==> config.mk <==
export PLATFORM = ihp-sg13g2
export DESIGN_NAME = mmr_axil_read_slave_flat
export DESIGN_NICKNAME = d
export VERILOG_FILES = /design/src/rtl/mmr_axil_read_slave_if.sv /design/src/rtl/mmr_axil_read_slave.sv /design/src/flat_wrapper.sv
export SDC_FILE = /design/constraint.sdc
export NUM_CORES = 1
export LEC_CHECK = 0
export BUFFER_PORTS_ARGS = -buffer_cell sg13g2_buf_2
export CORE_ASPECT_RATIO = 0.9
export CORE_MARGIN = 20
export CORE_UTILIZATION = 38
export DETAILED_ROUTE_END_ITERATION = 12
export GPL_TIMING_DRIVEN = 0
export PLACE_DENSITY = 0.89
export SLEW_MARGIN = 20
export SYNTH_ARGS = -nofsm -noshare
export SYNTH_HDL_FRONTEND = slang
export SYNTH_SLANG_ARGS = --single-unit
==> constraint.sdc <==
create_clock -name clock -period 1.2 [get_ports clock]
set_input_delay 0.24 -clock clock [delete_from_list [all_inputs] [get_ports clock]]
set_output_delay 0.24 -clock clock [all_outputs]
set_load 0.03 [all_outputs]
==> src/rtl/mmr_axil_read_slave_if.sv <==
// Register-file view shared between the AXI4-Lite read slave and its owner.
// Ports: data[i], 32 bits each; master modport reads, slave modport drives.
interface mmr_read_interface #(
  parameter int NREGS = 16
);
  logic [31:0] data [NREGS];

  modport master (input data);
  modport slave (output data);
endinterface

==> src/rtl/mmr_axil_read_slave.sv <==
// AXI4-Lite read-only slave over NREGS 32-bit registers with read strobes.
// Ports: clock/reset, mmr register view, AR/R channels, rd_strobe pulses.
module mmr_axil_read_slave #(
  parameter int NREGS = 16,
  parameter int ADDR_WIDTH = 12
) (
  input  logic                  clock,
  input  logic                  reset,
  mmr_read_interface.master     mmr,
  input  logic [ADDR_WIDTH-1:0] s_axil_araddr,
  input  logic                  s_axil_arvalid,
  output logic                  s_axil_arready,
  output logic [31:0]           s_axil_rdata,
  output logic [1:0]            s_axil_rresp,
  output logic                  s_axil_rvalid,
  input  logic                  s_axil_rready,
  output logic [NREGS-1:0]      rd_strobe
);

  localparam int INDEX_WIDTH =
    (NREGS > 1) ? $clog2(NREGS) : 1;
  localparam int EXT_WIDTH = ADDR_WIDTH + INDEX_WIDTH;
  localparam logic [EXT_WIDTH-1:0] NREGS_EXT =
    EXT_WIDTH'(NREGS);
  localparam logic [1:0] OKAY = 2'b00;
  localparam logic [1:0] SLVERR = 2'b10;

  generate
    if (NREGS < 1 || NREGS > 1024 ||
        ADDR_WIDTH < $clog2(NREGS) + 2) begin : g_bad_cfg
      $error("mmr_axil_read_slave: illegal NREGS/ADDR_WIDTH");
    end
  endgenerate

  typedef enum logic {
    IDLE,
    RESP
  } state_t;

  state_t state_q;
  state_t state_d;

  logic [EXT_WIDTH-1:0]   word;
  logic [INDEX_WIDTH-1:0] index;
  logic                   in_range;
  logic                   ar_hs;
  logic [31:0]            sel_data;
  logic [NREGS-1:0]       strobe_d;

  // Zero-extended so the range test also sees every upper address
  // bit, and the index slice exists even for tiny address widths.
  assign word = {{INDEX_WIDTH{1'b0}}, s_axil_araddr} >> 2;
  assign index = word[INDEX_WIDTH-1:0];
  assign in_range = word < NREGS_EXT;
  assign ar_hs = s_axil_arvalid && s_axil_arready;

  always_comb begin
    sel_data = '0;
    if (in_range) begin
      sel_data = mmr.data[index];
    end
  end

  always_comb begin
    strobe_d = '0;
    for (int i = 0; i < NREGS; i++) begin
      if (ar_hs && in_range &&
          index == INDEX_WIDTH'(i)) begin
        strobe_d[i] = 1'b1;
      end
    end
  end

  always_comb begin
    state_d = state_q;
    s_axil_arready = 1'b0;
    s_axil_rvalid = 1'b0;
    unique case (state_q)
      IDLE: begin
        s_axil_arready = !reset;
        if (ar_hs) begin
          state_d = RESP;
        end
      end
      RESP: begin
        s_axil_rvalid = !reset;
        if (s_axil_rready) begin
          state_d = IDLE;
        end
      end
      default: state_d = IDLE;
    endcase
  end

  always_ff @(posedge clock) begin
    if (reset) begin
      state_q <= IDLE;
      s_axil_rdata <= '0;
      s_axil_rresp <= OKAY;
      rd_strobe <= '0;
    end else begin
      state_q <= state_d;
      rd_strobe <= strobe_d;
      // Response is captured only at the AR handshake, so it holds
      // through a stalled R channel regardless of register changes.
      if (ar_hs) begin
        s_axil_rdata <= sel_data;
        s_axil_rresp <= in_range ? OKAY : SLVERR;
      end
    end
  end

endmodule

==> src/flat_wrapper.sv <==
// flat-port wrapper written by rule: the top's interface ports become plain ports
module mmr_axil_read_slave_flat 
#(
  parameter int NREGS = 16,
  parameter int ADDR_WIDTH = 12
)
  (clock, reset, s_axil_araddr, s_axil_arvalid, s_axil_arready, s_axil_rdata, s_axil_rresp, s_axil_rvalid, s_axil_rready, rd_strobe, mmr_data);
  mmr_read_interface #(.NREGS(NREGS)) mmr_i ();
  input  logic clock;
  input  logic reset;
  input  logic [ADDR_WIDTH-1:0] s_axil_araddr;
  input  logic s_axil_arvalid;
  output logic s_axil_arready;
  output logic [31:0] s_axil_rdata;
  output logic [1:0] s_axil_rresp;
  output logic s_axil_rvalid;
  input  logic s_axil_rready;
  output logic [NREGS-1:0] rd_strobe;
  input wire logic [$bits(mmr_i.data)-1:0] mmr_data;
  assign mmr_i.data = {>>{mmr_data}};
  mmr_axil_read_slave #(.NREGS(NREGS), .ADDR_WIDTH(ADDR_WIDTH)) u_core (.clock(clock), .reset(reset), .mmr(mmr_i), .s_axil_araddr(s_axil_araddr), .s_axil_arvalid(s_axil_arvalid), .s_axil_arready(s_axil_arready), .s_axil_rdata(s_axil_rdata), .s_axil_rresp(s_axil_rresp), .s_axil_rvalid(s_axil_rvalid), .s_axil_rready(s_axil_rready), .rd_strobe(rd_strobe));
endmodule
==> run metrics, run 1 <==
status=complete, no violations; Mapped Cells=468; fin area=17900 µm²; Rows=41; top cell type's share of synthesized area=0.457; IO Port Bufs=571; routed len/inst=46.9 µm; Pleak=769 nW; Slew Viols, Final=0; Max IR drop VDD=7.90 mV; Max Cap Viol=0; Metal4 Use GR=0.0125; GR Metal3 Demand/Resource=0.246; Max Buffers Root-to-Sink=2; CP Data Arrival Time=1.25 ns; syn avg cell area=22.8 µm²; Post-Place Cell Area=16600 µm²; Net Sw Frac=0.224; Area Growth Syn to Fin=68.3%; Worst Max-Slew Pin Slew=0.308 ns; via count=7468; die width=217 µm; GRT Overall Usage=0.162; number of DRC markers in iteration 0=789; Max Clock Skew=0.00415 ns; global route hottest layer=Metal2; root buf cell=buf_8; vias in the first global route=7665; first-pass GRT wire length=73100 µm; GP Congestion=0.670; CP startpoint kind=input port; synthesized area=10700 µm²; Final setup viols=0; Final nets=1691; clk slew on worst S/H paths=0.03 ns; final worst-path cycle share=0.994; insertion delay of the later-clocked pin in the worst-skew pair=0.18 ns; clk sinks=50; largest area contributor in the netlist=mux4_1; critical-path maximum fanout=8; sequential share of the synthesized area=0.230; NetSw=1.18 mW; Place WS=-0.897 ns; post-route ant nets=0; largest stage delay on the critical path=0.22 ns; Worst Setup Path Type=in -> reg; Critical Path RT=1.25 ns; Max-slew headroom=0.877; Worst path slowest cell=or4_1; fill count=1266; setup repair after global routing missed its margin=yes; slack of the critical path=0.00665 ns; hold depth=2; Hold Crit Class=in -> reg; Yosys cell types=24; crit end category=register; Int Pwr=4.08 mW; Achievable Freq=838 MHz; DPL Wire Length=49100 µm; H-tree Lvls=3; DRC=0; final core occ=0.657; core area=27300 µm²; Initial Util=0.391; number of stages on the worst setup path=10; via density per instance=6.39; max-fanout violation count=0; Clk network pwr share=0.194; Final Hold Vio Count=0; WP buf/inv=6; sequential share of power=0.431; Die Height=199 µm; first-pass iteration count of the detailed router=5; Yosys reg bits=50; Yosys warning total=1; total grt overflow=0; Num CTS Buffers=9; Top delay family on crit path=buffers and inverters; Reg2Reg Depth=8; drt total wl=54700 µm; die area=43100 µm²; largest net degree at the start of global routing=9; Synth area leaders=mux4_1, dfrbpq_1, mux2_1; Metal2 GRT Util=0.409; crit path time final=1.19 ns; proportion of layout cells with a drive suffix above 1=0.576; dpl cells=1141; IO Count=580; Final Non-Filler Cells=1168; Power Density=293 nW/µm²; Comb pwr share=0.376; n_taps=0; CTS tree=done; CP cell instances=buf_2, or4_1, nor4_2, buf_2, buf_8, buf_16, buf_8, buf_16, nand3b_1, nand3_1; initial antenna violation count=1
[synth_stat cells]
cell	count
inv_1	1
inv_2	1
buf_4	9
nand2_1	34
buf_2	18
tiehi	1
nor2_1	1
a21oi_1	1
mux4_1	128
dfrbpq_1	50
nand3_1	64
nor4_1	4
or4_1	1
nor3_1	14
buf_8	4
or2_1	1
nand2_2	1
nand3b_1	32
buf_1	30
tielo	1
nor2b_1	3
mux2_1	64
nor4_2	1
nand2b_1	4
[sequential cells by signal (all words and copies together), names as in the netlist]
signal	count
u_core.state_q	1
u_core.s_axil_rdata	32
u_core.s_axil_rresp	1
u_core.rd_strobe	16
[cells by family after synthesis]
logic type,after synthesis,synth area share
buf+inv,63,0.0580
simple gates,160,0.144
compound gates,1,0.000851
other cells,2,0.00136
mux,192,0.566
flops,50,0.230
[cell usage in the layout (no fill, tap or decap), types with 3 or more instances in the layout]
cell	instances
nor2b_1	3
buf_16	13
buf_2	593
nand2b_1	3
mux2_1	64
buf_8	39
nor3_1	13
buf_4	21
nor4_1	4
nand3_1	64
nand3b_1	32
buf_1	39
nand2_1	34
mux4_1	128
inv_1	7
dfrbpq_1	49
tiehi	50
[repair_timing]
item / in CTS / in global routing
setup endpoints to repair: 48 / 44
setup buffers: 4 / 7
pin swaps: 4 / 16
hold buffers: 0 / 0
gates resized for setup: 111 / 43
[path summary, 6_finish.rpt]
path / startpoint / endpoint / slack [ns]
worst max-delay path: s_axil_araddr[9] / u_core.s_axil_rdata[3] / 0.007
worst min-delay path: s_axil_araddr[5] / u_core.rd_strobe[6] / 0.26
worst max register to register: u_core.state_q / u_core.s_axil_rdata[28] / 0.05
worst min register to register: u_core.s_axil_rdata[14] / u_core.s_axil_rdata[14] / 0.31
[per-layer routing]
layer,vias up,wire (µm),part of all wire
Metal5,-,1,0.000018
Metal4,2,3410,0.062
Metal3,423,23100,0.42
Metal2,3595,28300,0.52
Metal1,3448,-,-
[area by class of cell]
type                       count  area (µm²)  area share
antenna                        1        5.44    0.000303
buffer                        61         855      0.0476
clock buffer                   9         212      0.0118
clock inverter                 6        32.7     0.00182
inverter                       2        16.3    0.000910
multi-input combinational    353        7590       0.423
sequential                    50        2450       0.137
tie                           51         370      0.0206
timing repair buffer         635        6410       0.357
[stage by stage]
step | power [mW] | TNS, ns | hold WS [ns]
after floorplan | 3.27 | -0.0709 | 0.296
after global placement | 4.01 | -9.06 | 0.291
after detailed placement | 4.13 | -33.48 | 0.307
after CTS | 5.21 | -0.0267 | 0.241
after global routing | 5.43 | -0.739 | 0.245
final | 5.27 | 0 | 0.257
[power groups by stage]
stage | combinational [mW] | sequential, mW | clock (mW)
floorplan | 0.975 | 2.29 | 0
global placement | 1.72 | 2.29 | 0
detailed placement | 1.84 | 2.29 | 0
CTS | 1.91 | 2.27 | 1.04
global route | 2.06 | 2.27 | 1.10
finish | 1.98 | 2.27 | 1.02
(Power assumes the default switching activity.)
==> inputs of run 2 (changes only) <==
==> constraint.sdc (replaced) <==
create_clock -name clock -period 1.05 [get_ports clock]
set_input_delay 0.21 -clock clock [delete_from_list [all_inputs] [get_ports clock]]
set_output_delay 0.21 -clock clock [all_outputs]
set_load 0.03 [all_outputs]
==> run 2 against run 1 <==
The run now ends with setup timing unresolved; utilization rose by 1.4 points; non-clock buffer count increased by 5; global-route usage is 0.070 points lower; critical path depth down 2; wire length barely moved; count of clock-buffer cells in the layout did not move; sequential cell count stayed put; critical endpoint is now u_core.rd_strobe[0]; largest power group unchanged; highest routed layer unchanged.
==> run metrics, run 2 (synthesized netlist as in run 1, its figures left out) <==
status=complete, but fails checks (was complete, no violations); die width=217 µm (unchanged); crit end category=register (unchanged); post-route ant nets=0 (unchanged); Metal2 wire length=27400 µm (was 28300 µm); CP Data Arrival Time=1.22 ns (was 1.25 ns); core area=27300 µm² (unchanged); Achievable Freq=845 MHz; final core occ=0.671 (was 0.657); Final setup viols=48 (was 0); CP startpoint kind=input port (unchanged); Worst Max-Slew Pin Slew=0.275 ns (was 0.308 ns); Pleak=757 nW (was 769 nW); CP cell instances=buf_16, or4_1, nor4_2, buf_2, buf_1, nand2b_1, buf_8, nor4_2 (was buf_2, or4_1, nor4_2, buf_2, buf_8, buf_16, buf_8, buf_16, nand3b_1, nand3_1); Power Density=332 nW/µm² (was 293 nW/µm²); Fin Setup TNS=-3.77 ns (was 0 ns); IO Port Bufs=571 (unchanged); setup repair after global routing missed its margin=yes (unchanged); via count=7438 (was 7468); vias in the first global route=7741 (was 7665); max FFs per register=32 (unchanged); Max Cap Viol=0 (unchanged); Max IR drop VDD=8.27 mV (was 7.90 mV); Top cell by count, worst path=nor4_2; Max Clock Skew=0.00332 ns (was 0.00415 ns); Metal4 routed WL=3560 µm (was 3410 µm); hold path start=s_axil_rready (was s_axil_araddr[5]); Worst Setup Path Type=in -> reg (unchanged); n_taps=0 (unchanged); Critical Path RT=1.09 ns (was 1.25 ns); Die Height=199 µm (unchanged); RR Startpoint=u_core.state_q (unchanged); most flop-heavy register=u_core.s_axil_rdata (unchanged); number of DRC markers in iteration 0=675 (was 789); Area Growth Syn to Fin=71.9% (was 68.3%); critical-path maximum fanout=8 (unchanged); total grt overflow=0 (unchanged); initial antenna violation count=0 (was 1); Rows=41 (unchanged); drt total wl=54700 µm (about the same); fin area=18300 µm² (was 17900 µm²); Max Buffers Root-to-Sink=2 (unchanged); Initial Util=0.391 (unchanged); Max-slew headroom=0.891 (was 0.877); Worst Setup SP=s_axil_araddr[10] (was s_axil_araddr[9]); biggest regs=u_core.s_axil_rdata x32, u_core.rd_strobe x16 (unchanged); antenna cells=0 (was 1); Final nets=1696 (was 1691); WHS=0.234 ns (was 0.257 ns); DPL Wire Length=48400 µm (was 49100 µm); largest stage delay on the critical path=0.22 ns (about the same); proportion of layout cells with a drive suffix above 1=0.593 (was 0.576); commonest non-fill, non-tap cell in the layout=buf_2 (unchanged); GP Congestion=0.690 (was 0.670); first-pass iteration count of the detailed router=5 (unchanged); first-pass GRT wire length=73200 µm (was 73100 µm); H-tree Lvls=3 (unchanged); dpl cells=1141 (unchanged); Final Non-Filler Cells=1172 (was 1168); multi-input logic area=7720 µm² (was 7590 µm²); Slew Viols, Final=0 (unchanged); area occupied by registers=2450 µm² (unchanged); max-fanout violation count=0 (unchanged); Post-CTS Hold Buffers=0 (unchanged); CTS tree=done (unchanged); Post-Place Cell Area=16800 µm² (was 16600 µm²); WL Metal3=23700 µm (was 23100 µm); Hold Crit Class=in -> reg (unchanged); Final Hold Vio Count=0 (unchanged); root buf cell=buf_8 (unchanged); Num CTS Buffers=9 (unchanged); die area=43100 µm² (unchanged); IO Count=580 (unchanged); insertion delay of the later-clocked pin in the worst-skew pair=0.18 ns (about the same); failing checks=setup timing; slack of the critical path=-0.133 ns (was 0.00665 ns); clk slew on worst S/H paths=0.03 ns (about the same); fill count=1230 (was 1266); final worst-path cycle share=1.13; clk sinks=50 (unchanged); routed len/inst=46.7 µm (was 46.9 µm); Worst path slowest cell=or4_1 (unchanged); largest net degree at the start of global routing=9 (unchanged); GRT Overall Usage=0.161 (was 0.162); via density per instance=6.35 (was 6.39); most frequent cells in the layout=buf_2, mux4_1, mux2_1, nand3_1 (was buf_2, mux4_1, mux2_1, nand3_1, tiehi); crit path time final=1.18 ns; DRC=0 (unchanged)
-- run 2: cell type report --
cell class / instances / share of cell area
Multi-Input combinational cell: 353 / 0.421
Timing Repair Buffer: 641 / 0.357
Sequential cell: 50 / 0.134
Buffer: 60 / 0.0536
Tie cell: 51 / 0.0202
Clock buffer: 9 / 0.0116
Clock inverter: 6 / 0.00178
Inverter: 2 / 0.000891
-- run 2: path summary, 6_finish.rpt --
kind | slack (ns) | depth (start not counted) | to
max | -0.13 | 8 | u_core.rd_strobe[0]
min | 0.23 | 3 | u_core.state_q
max reg2reg | -0.08 | 7 | u_core.rd_strobe[0]
min reg2reg | 0.31 | 2 | u_core.s_axil_rdata[14]
-- run 2: through the flow --
step	total power, mW	setup slack (ns)
finish	6.09	-0.133
global route	6.26	-0.167
CTS	6.01	-0.148
detailed placement	4.74	-1.02
global placement	4.60	-0.393
floorplan	3.76	-0.0490
-- run 2: report_power, final --
| part | internal [mW] | switching (mW) |
|---|---|---|
| Sequential | 2.59 | 0.00400 |
| Clock | 0.649 | 0.544 |
| Combinational | 1.46 | 0.840 |
| Total | 4.70 | 1.39 |
-- run 2: layer usage --
layer   track usage  vias up  share of wire
Metal5            0        -        0.00042
Metal4       0.0142       10          0.065
Metal3        0.254      425           0.43
Metal2        0.394     3536           0.50
Metal1            -     3467              -
-- run 2: worst max-delay path, delay by kind of cell --
| family | cells | cell delay [ns] |
|---|---|---|
| and+or+nand+nor | 4 | 0.63 |
| buffers and inverters | 4 | 0.38 |
-- run 2: repair_timing --
item / in CTS / in global routing
endpoints found under the setup margin: 48 / 48
pin swaps: 21 / 10
setup buffers: 9 / 8
gates resized for setup: 144 / 34
